**src/rtl/inst_loader.sv**
```systemverilog
// Boot loader: receives a length/payload/checksum byte frame, assembles little-endian
// 32-bit words into instruction memory and releases the core only after a clean load.
module inst_loader #(
  parameter int ADDR_W      = 10,
  parameter int MAX_WORDS   = 1024,
  parameter int TIMEOUT_CYC = 65535
) (
  input  logic              clk,
  input  logic              rstn,
  input  logic              start,
  input  logic              s_valid,
  input  logic [7:0]        s_data,
  output logic              s_ready,
  output logic              im_w_en,
  output logic [ADDR_W-1:0] im_w_addr,
  output logic [31:0]       im_w_data,
  output logic              core_rstn,
  output logic              busy,
  output logic              done,
  output logic              err,
  output logic [ADDR_W:0]   words_loaded
);

  localparam int TO_W = $clog2(TIMEOUT_CYC + 1);

  typedef enum logic [2:0] {IDLE, LEN0, LEN1, DATA, CHK, DONE, ERR} state_t;

  state_t              state_reg, state_next;
  logic [7:0]          len0_reg;
  logic [15:0]         len_reg;
  logic [1:0]          lane_reg;
  logic [23:0]         asm_reg;
  logic [7:0]          csum_reg;
  logic [TO_W-1:0]     idle_reg;
  logic [ADDR_W:0]     word_cnt_reg;
  logic                im_w_en_reg;
  logic [ADDR_W-1:0]   im_w_addr_reg;
  logic [31:0]         im_w_data_reg;
  logic                done_reg;
  logic                err_reg;
  logic                core_rstn_reg;

  logic                active;
  logic                accept;
  logic                start_ok;
  logic                timeout_hit;
  logic                len_bad;
  logic                last_word;
  logic [15:0]         len_in;
  logic [ADDR_W:0]     word_cnt_inc;

  always_comb begin
    active       = (state_reg == LEN0) || (state_reg == LEN1) ||
                   (state_reg == DATA) || (state_reg == CHK);
    accept       = active && s_valid;
    start_ok     = start && ((state_reg == IDLE) || (state_reg == DONE) || (state_reg == ERR));
    // An accepted byte in the same cycle always wins over the timeout
    timeout_hit  = active && !s_valid && (idle_reg == TO_W'(TIMEOUT_CYC - 1));
    len_in       = {s_data, len0_reg};
    len_bad      = (len_in == 16'd0) || (32'(len_in) > MAX_WORDS);
    word_cnt_inc = word_cnt_reg + {{ADDR_W{1'b0}}, 1'b1};
    last_word    = (lane_reg == 2'd3) && (32'(word_cnt_inc) == 32'(len_reg));
  end

  always_ff @(posedge clk or negedge rstn) begin
    if (!rstn) state_reg <= IDLE;
    else       state_reg <= state_next;
  end

  always_comb begin
    state_next = state_reg;
    case (state_reg)
      IDLE, DONE, ERR: if (start) state_next = LEN0;
      LEN0:            if (accept) state_next = LEN1;
                       else if (timeout_hit) state_next = ERR;
      LEN1:            if (accept) state_next = len_bad ? ERR : DATA;
                       else if (timeout_hit) state_next = ERR;
      DATA:            if (accept && last_word) state_next = CHK;
                       else if (timeout_hit) state_next = ERR;
      CHK:             if (accept) state_next = (s_data == csum_reg) ? DONE : ERR;
                       else if (timeout_hit) state_next = ERR;
      default:         state_next = IDLE;
    endcase
  end

  always_ff @(posedge clk or negedge rstn) begin
    if (!rstn) begin
      len0_reg      <= '0;
      len_reg       <= '0;
      lane_reg      <= '0;
      asm_reg       <= '0;
      csum_reg      <= '0;
      idle_reg      <= '0;
      word_cnt_reg  <= '0;
      im_w_en_reg   <= 1'b0;
      im_w_addr_reg <= '0;
      im_w_data_reg <= '0;
      done_reg      <= 1'b0;
      err_reg       <= 1'b0;
      core_rstn_reg <= 1'b0;
    end else begin
      im_w_en_reg <= 1'b0;
      if (start_ok) begin
        done_reg      <= 1'b0;
        err_reg       <= 1'b0;
        core_rstn_reg <= 1'b0;
        word_cnt_reg  <= '0;
        csum_reg      <= '0;
        idle_reg      <= '0;
        lane_reg      <= '0;
      end
      if (active) idle_reg <= accept ? '0 : idle_reg + TO_W'(1);
      if (accept) begin
        csum_reg <= csum_reg ^ s_data;
        case (state_reg)
          LEN0: len0_reg <= s_data;
          LEN1: len_reg  <= len_in;
          DATA: begin
            lane_reg <= lane_reg + 2'd1;
            if (lane_reg != 2'd3) begin
              asm_reg[8*lane_reg +: 8] <= s_data;
            end else begin
              // Word complete: registered write, counter saturates at MAX_WORDS
              im_w_en_reg   <= 1'b1;
              im_w_addr_reg <= word_cnt_reg[ADDR_W-1:0];
              im_w_data_reg <= {s_data, asm_reg};
              if (32'(word_cnt_reg) < MAX_WORDS) word_cnt_reg <= word_cnt_inc;
            end
          end
          default: ;
        endcase
      end
      if ((state_reg == CHK) && (state_next == DONE)) begin
        done_reg      <= 1'b1;
        core_rstn_reg <= 1'b1;
      end
      if ((state_reg != ERR) && (state_next == ERR)) begin
        err_reg       <= 1'b1;
        core_rstn_reg <= 1'b0;
      end
    end
  end

  assign s_ready      = active;
  assign busy         = active;
  assign im_w_en      = im_w_en_reg;
  assign im_w_addr    = im_w_addr_reg;
  assign im_w_data    = im_w_data_reg;
  assign core_rstn    = core_rstn_reg;
  assign done         = done_reg;
  assign err          = err_reg;
  assign words_loaded = word_cnt_reg;

endmodule

```
**config.mk**
```make
export PLATFORM = asap7
export DESIGN_NAME = inst_loader
export DESIGN_NICKNAME = d
export VERILOG_FILES = /design/src/rtl/inst_loader.sv
export SDC_FILE = /design/constraint.sdc
export NUM_CORES = 1
export LEC_CHECK = 0
export BUFFER_PORTS_ARGS = -buffer_cell BUFx2_ASAP7_75t_R
export CAP_MARGIN = 20
export CELL_PAD_IN_SITES_DETAIL_PLACEMENT = 0
export CELL_PAD_IN_SITES_GLOBAL_PLACEMENT = 1
export CORE_MARGIN = 2
export CORE_UTILIZATION = 45
export CORNER = TC
export DETAILED_ROUTE_END_ITERATION = 6
export HOLD_SLACK_MARGIN = 2.0
export PLACE_DENSITY_LB_ADDON = 0.25
export SLEW_MARGIN = 15
export SYNTH_ARGS = -nofsm -noshare
export SYNTH_HDL_FRONTEND = slang
export SYNTH_SLANG_ARGS = --single-unit
export TNS_END_PERCENT = 100
```
**constraint.sdc**
```tcl
# times in ps, capacitances in fF
create_clock -name clk -period 450 [get_ports clk]
set_input_delay 135 -clock clk [delete_from_list [all_inputs] [get_ports clk]]
set_output_delay 135 -clock clk [all_outputs]
set_load 5 [all_outputs]
```
# Word level (Yosys, flattened, before mapping)
# Cells that the tools add are included.
# classes
muxes,30
bitwise_logic,2
eq_ne,14
n_shift,2
n_lt_le_gt_ge,2
add_sub_neg,4
reduce_logical,27
# ops
operator,count
$mux W11,5
$mux W16,3
$neg A5 Y34,1
$shift A8 B34 Y24 const A,1
$shiftx A8 B34 Y24,1
$bwmux W24,1
$mux W3,7
$add A16 B1 Y16 const B,1
$eq A11 B16 Y1,1
$eq A16 B16 Y1 const B,1
$gt A16 B11 Y1 const B,1
$logic_not A16 Y1,1
$mux W8,2
$eq A3 B3 Y1 const B,5
$pmux W3 S5,1
$add A11 B1 Y11 const B,1
$lt A11 B11 Y1 const B,1
$eq A8 B8 Y1,1
$logic_and A1 B1 Y1,8
$mux W2,4
$reduce_bool A2 Y1,4
$xor A8 B8 Y8,1
$mux W1,7
$eq A3 B2 Y1 const B,2
other kinds (13),20
# word_totals
wordCells,95
output_inout_bits,59
reg_bits,134
input_bits,12

# Longest topological paths before layout
# Gate-level depths: netlist of the first run.
# depth
word_depth,13
depth_mapped,10

# Worst setup path before layout of the first run
# No wires, ideal clock.
# synth_timing
path_type,input -> register
startpoint,input port start
endpoint,register idle_reg[14]
path_buffers,0
setup_ps,18.8
arrival_time_ps,406.2
required_ps,431.2
stages,8
setup_slack_ps,25.0
path_cell_list,MAJx2 > OAI22x1 > OR3x1 > OR3x1 > OR4x1 > OR3x1 > XOR2x2 > AND2x2
# synth_between
elab_chain_len,2
# synth_rtl
item,line_no,source
start: declaration,10,"input logic start,"
$logic_and A1 B1 Y1,56,start_ok = start && ((state_reg == IDLE) || (state_reg == DONE) || (state_reg == ERR));
$reduce_bool A2 Y1 (no source line),n/a,
end signal: assignment,112,if (active) idle_reg <= accept ? '0 : idle_reg + TO_W'(1);
end: declaration,34,logic [TO_W-1:0] idle_reg;
# No other way between the ends.
# A chain may end at the register's enable or synchronous reset.

# Worst setup path in the final report of the first run
# layout_timing
startpoint,register state_reg[0]
endpoint,output port s_ready
# layout_between
elab_chain_len,4
word_cells_on_any_way,7
cone_classes,4 x eq/ne; 3 x reduce/logical
# layout_rtl
item,line_no,source
start: declaration,28,"state_t state_reg, state_next;"
start signal: assignment,67,else state_reg <= state_next;
$eq A3 B1 Y1 or $eq A3 B2 Y1 (tied branches),53,active = (state_reg == LEN0) || (state_reg == LEN1) ||
$logic_or A1 B1 Y1 (2 in series),53,
$logic_or A1 B1 Y1 *,54,(state_reg == DATA) || (state_reg == CHK);
end: declaration,13,"output logic s_ready,"
# Every way passes the cells marked *; elsewhere a longest branch is shown, timed or not.

==> results of run 1 <==
[routing by layer]
layer	up-vias	GRT usage
M3	323	0.124
M1	2456	-
M7	-	0
M2	3643	0.160
M6	0	0
M4	41	0.0231
M5	0	0.0177
[cells by family (layout without fill, tap and decap cells)]
family,after synthesis,count (layout),share of synthesized area
buf+inv,116,208,0.0671
simple gates,216,216,0.197
other cells,1,134,0.000439
compound gates,159,159,0.170
fa+ha+maj,2,2,0.00264
flops,134,134,0.510
xor+xnor,33,33,0.0533
[worst max path at each step]
stage                               endpoint  slack [ps]  cells after the start
finish                               s_ready          16                      3
global placement    idle_reg[12]$_DFFE_PN0P_          17                      9
floorplan           idle_reg[14]$_DFFE_PN0P_          25                      8
CTS                                  s_ready           9                      3
detailed placement  idle_reg[12]$_DFFE_PN0P_          14                      9
global route                            busy           3                      3
[cells in the final DEF, fill, tap and decap left out, drive strengths merged, types with 9 or more instances in the layout]
master,n
NAND2,80
BUF,124
DFFASRHQN,134
OA21,75
INV,83
NOR2,33
XOR2,9
OR4,14
OR3,18
OAI21,11
AND2,21
TIEHI,134
AND3,24
OAI22,11
XNOR2,24
AO21,42
OR2,11
[per-stage QoR]
| step | hold slack (ps) | cell area (sq um) | utilization |
|---|---|---|---|
| after floorplan | 54.9 | 105 | - |
| after global placement | 57.5 | 113 | 0.525 |
| after detailed placement | 58.7 | 113 | 0.525 |
| after CTS | 55.4 | 119 | 0.550 |
| after global routing | 51.8 | 119 | 0.550 |
| final | 56.5 | 119 | 0.550 |
[power by group]
| part | switching, mW | leakage [nW] | internal (mW) | total (mW) |
|---|---|---|---|---|
| clock | 0.156 | 7.48 | 0.204 | 0.359 |
| combinational | 0.337 | 59.7 | 0.279 | 0.616 |
| sequential | 0.0881 | 24.6 | 0.503 | 0.591 |
[worst register-to-register path, stage by stage, from the launching register on]
cell and delay (ps):
DFFASRHQNx1 92, NAND3x1 47, OAI22x1 22, OR3x1 42
OR3x1 49, OR3x1 43, OR4x1 43, XOR2x2 35
AND2x2 19
[layout make-up]
| class | count | area (sq um) |
|---|---|---|
| tie cells | 134 | 5.86 |
| well taps | 108 | 3.15 |
| inverters | 73 | 3.21 |
| clock buffers | 21 | 4.16 |
| fillers | 1114 | 97.0 |
| clock inverters | 11 | 1.27 |
| multi-input cells | 410 | 42.0 |
| flip-flops and latches | 134 | 50.8 |
| repair buffers | 103 | 8.19 |
==> flow_metrics.env, run 1 <==
export IMPL_dieArea_sq_um=356
export IMPL_synth_top_flop_cell="DFFASRHQNx1"
export IMPL_power_density_nw_per_um2=13200
export IMPL_n_antenna_cell=0
export IMPL_dpl_worst_slack_ps=13.8
export IMPL_ys_types=37
export IMPL_initial_core_util=0.462
export IMPL_fin_total_pwr_mw=1.57
export IMPL_hold_viol_final=0
export IMPL_tns_ps=0
export IMPL_die_y_um=18.9
export IMPL_core_area_sq_um=216
export IMPL_r2r_end="idle_reg[12]$_DFFE_PN0P_"
export IMPL_first_global_vias=6036
export IMPL_htreeDepth=4
export IMPL_antenna_left=0
export IMPL_clk_path_buf_depth=2
export IMPL_numCtsBuffers=17
export IMPL_ys_seq_area_frac=0.510
export IMPL_synthArstFlopShare=1.00
export IMPL_largest_reg_flops=32
export IMPL_placementRows=54
export IMPL_root_buffer="BUFx4"
export IMPL_post_cts_setup_buffer_count=0
export IMPL_avgSynthCellArea_sq_um=0.151
export IMPL_rrSetupSlack_ps=40
export IMPL_die_w_um=18.9
export IMPL_synth_seq_cells=134
export IMPL_place_hpwl_mm=1.41
export IMPL_drive_gt1_frac=0.321
export IMPL_ys_top_cells_by_count="134 x DFFASRHQNx1, 80 x NAND2x1, 75 x OA21x2, 73 x INVx1, 41 x AO21x1"
export IMPL_routed_top_layer="M5"
export IMPL_post_drt_wl_per_cell_um=1.95
export IMPL_grt_first_pass_wirelength_mm=3.13
export IMPL_period_needed_ps=434
export IMPL_place_inst=962
export IMPL_yosysMostFrequentCell="DFFASRHQNx1"
export IMPL_clkSinkCount=134
export IMPL_fin_nets=885
export IMPL_fmax_mhz=2310
export IMPL_finalWirelength_mm=1.93
export IMPL_p_leak_nw=91.7
export IMPL_finalClockSkew_ps=5.16
export IMPL_syn_inst=661
export IMPL_worstPathArrival_ps=299
export IMPL_tightest_slew_ps=168
export IMPL_via_per_inst=6.50
export IMPL_synth_area_leader_cell="DFFASRHQNx1"
export IMPL_route_detailed_drc=0
export IMPL_crit_chain="NAND2x1, XNOR2x2, BUFx2"
export IMPL_ctsHoldBuffers=0
export IMPL_first_iter_violations=127
export IMPL_crit_reg2reg_launch="state_reg[0]$_DFF_PN0_"
export IMPL_cts_tree="built"
export IMPL_dr_pass1_iters=4
export IMPL_stdcell_count=994
export IMPL_syn_cell_area_sq_um=99.6
export IMPL_yosysWarnings=1
export IMPL_gr_total_overflow=0
export IMPL_ir_drop_uv=3910
export IMPL_rr_worst_depth=8
export IMPL_clk_latency_ps=84
export IMPL_clkTransAtPathRegs_ps=15
export IMPL_worst_path_buf_inv=1
export IMPL_relSlewSlack=0.477
export IMPL_worst_setup_path_start_kind="flop"
export IMPL_dr_wl_m4_um=160
export IMPL_syn_to_final_growth_pct=19.2
export IMPL_cap_violations=0
export IMPL_slowest_delay_ps=92
export IMPL_port_buffers=70
export IMPL_min_path_type="in2async"
export IMPL_track_usage=0.0662
export IMPL_cp_slowest_cell="DFFASRHQNx1"
export IMPL_worstSetupStartpoint="state_reg[0]$_DFF_PN0_"
export IMPL_crit_fanout=8
export IMPL_synth_area_leaders="DFFASRHQNx1 51%, OA21x2 7.7%, NAND2x1 7.0%"
export IMPL_ios=71
export IMPL_fin_ws_ps=16.2
export IMPL_post_route_period_util=0.964
export IMPL_grt_max_degree=53
export IMPL_wl_m2_um=802
export IMPL_vias=6463
export IMPL_cts_resized_gates=0
export IMPL_rsz0062_at_grt="false"
export IMPL_worst_path_dominant_cell_family="flip-flops"
export IMPL_synth_top_cell_area_share=0.510
export IMPL_gp_congestion=0.553
export IMPL_status="complete, no violations"
export IMPL_worstPathRequired_ps=315
export IMPL_crit_path_end_kind="output pin"
export IMPL_crit_type="reg2out"
export IMPL_maxSlewViolCount=0
export IMPL_m3WireLength_um=933
export IMPL_setup_viol=0
Power figures use the tool's default switching activity.
==> inputs of run 2 (changes only) <==
- SLEW_MARGIN: 15 -> not set
- clock period: 450 -> 477 ps (I/O delays scaled with it)
==> flow_metrics.env, run 2 (synthesis gave the netlist of run 1 again) <==
export IMPL_grt_max_degree=53
export IMPL_post_drt_wl_per_cell_um=1.97
export IMPL_gp_congestion=0.560
export IMPL_crit_fanout=8
export IMPL_grt_first_pass_wirelength_mm=3.14
export IMPL_initial_core_util=0.462
export IMPL_hold_viol_final=0
export IMPL_final_core_util=0.546
export IMPL_relSlewSlack=0.476
export IMPL_ios=71
export IMPL_hold_slack_ps=57.5
export IMPL_clkTransAtPathRegs_ps=15
export IMPL_crit_chain="NAND2x1, XNOR2x2, BUFx2"
export IMPL_route_detailed_drc=0
export IMPL_cts_tree="built"
export IMPL_fin_nets=876
export IMPL_clk_path_buf_depth=2
export IMPL_cp_slowest_cell="DFFASRHQNx1"
export IMPL_first_global_vias=6086
export IMPL_clk_latency_ps=83
export IMPL_dieArea_sq_um=356
export IMPL_first_iter_violations=150
export IMPL_finalClockSkew_ps=5.46
export IMPL_die_y_um=18.9
export IMPL_gr_total_overflow=0
export IMPL_post_route_period_util=0.930
export IMPL_largest_reg_flops=32
export IMPL_clkSinkCount=134
export IMPL_ctsHoldBuffers=0
export IMPL_placementRows=54
export IMPL_dpl_worst_slack_ps=16.5
export IMPL_htreeDepth=4
export IMPL_die_w_um=18.9
export IMPL_cap_violations=0
export IMPL_numCtsBuffers=17
export IMPL_maxSlewViolCount=0
export IMPL_period_needed_ps=444
export IMPL_status="complete, no violations"
export IMPL_power_density_nw_per_um2=12500
export IMPL_tightest_slew_ps=168
export IMPL_post_cts_setup_buffer_count=0
export IMPL_finalWirelength_mm=1.94
export IMPL_via_per_inst=6.60
export IMPL_fmax_mhz=2250
export IMPL_fin_total_pwr_mw=1.47
export IMPL_worstPathArrival_ps=301
export IMPL_antenna_left=0
export IMPL_syn_to_final_growth_pct=18.3
export IMPL_tns_ps=0
export IMPL_root_buffer="BUFx4"
export IMPL_fin_ws_ps=33.2
export IMPL_worst_setup_path_start_kind="flop"
export IMPL_crit_type="reg2out"
export IMPL_core_area_sq_um=216
export IMPL_track_usage=0.0664
export IMPL_p_leak_nw=90.3
export IMPL_rsz0062_at_grt="false"
export IMPL_port_buffers=70
export IMPL_crit_path_end_kind="output pin"
export IMPL_place_hpwl_mm=1.40
export IMPL_dr_pass1_iters=4
export IMPL_ir_drop_uv=3650
export IMPL_final_cell_mix="134 x DFFASRHQNx1, 134 x TIEHIx1, 80 x NAND2x1"
export IMPL_drive_gt1_frac=0.314
export IMPL_slowest_delay_ps=92
export IMPL_vias=6505
export IMPL_setup_viol=0
export IMPL_min_path_type="reg2reg"
export IMPL_worstPathRequired_ps=334
export IMPL_n_antenna_cell=0
export IMPL_cts_resized_gates=0
==> run 2: cell types whose count changed in the layout (fill, tap and decap cells not counted), moves of 2 or more <==
cell    delta
BUFx8      +3
BUFx3     -11
BUFx6f     +3
INVx4      +4
INVx5      -4
BUFx10     -2
==> run 2: final cells by class <==
class                           instances  area (sq um)
Timing Repair Buffer                   94          7.46
Inverter                               73          3.21
Tap cell                              108          3.15
Tie cell                              134          5.86
Multi-Input combinational cell        410          42.0
Clock buffer                           23          4.48
Fill cell                            1120          97.9
Clock inverter                          9         0.773
Sequential cell                       134          50.8
==> run 2: power by group <==
group          switching [mW]  leakage (nW)  internal [mW]
Combinational           0.315          58.2          0.259
Clock                   0.137          7.49          0.200
Sequential             0.0850          24.6          0.475
Total                   0.538          90.3          0.933
==> run 2: critical path: cells and delay by family (launching register included) <==
kind / cells / cell delay, ps
flops: 1 / 92
xor+xnor: 1 / 52
simple gates: 1 / 38
buf+inv: 1 / 33
==> run 2: metal layers <==
| layer | global-route usage | routed length [um] | part of all wire | vias up |
|---|---|---|---|---|
| M1 | - | - | - | 2439 |
| M2 | 0.161 | 806 | 0.42 | 3701 |
| M3 | 0.127 | 933 | 0.48 | 321 |
| M4 | 0.0202 | 160 | 0.082 | 44 |
| M5 | 0.0174 | 40 | 0.021 | 0 |
| M6 | 0 | 0 | 0 | 0 |
| M7 | 0 | 0 | 0 | - |
==> run 2: stage by stage <==
step | instances | instance area [sq um]
6_report | 985 | 118
5_1_grt | 985 | 118
4_1_cts | 985 | 118
3_5_place_dp | 953 | 113
3_3_place_gp | 953 | 113
2_1_floorplan | 794 | 105
==> run 2: final timing paths <==
check                                        from  slack [ps]  cells past startpoint                        end
setup / recovery           state_reg[0]$_DFF_PN0_          33                      3                    s_ready
max in group asynchronous                    rstn         288                      2   idle_reg[14]$_DFFE_PN0P_
hold reg to reg                   err$_DFFE_PN0P_          57                      1            err$_DFFE_PN0P_
hold / removal                    err$_DFFE_PN0P_          57                      1            err$_DFFE_PN0P_
min in group asynchronous                    rstn          83                      1  im_w_data[20]$_DFFE_PN0P_
setup reg to reg           state_reg[0]$_DFF_PN0_          56                      8   idle_reg[12]$_DFFE_PN0P_
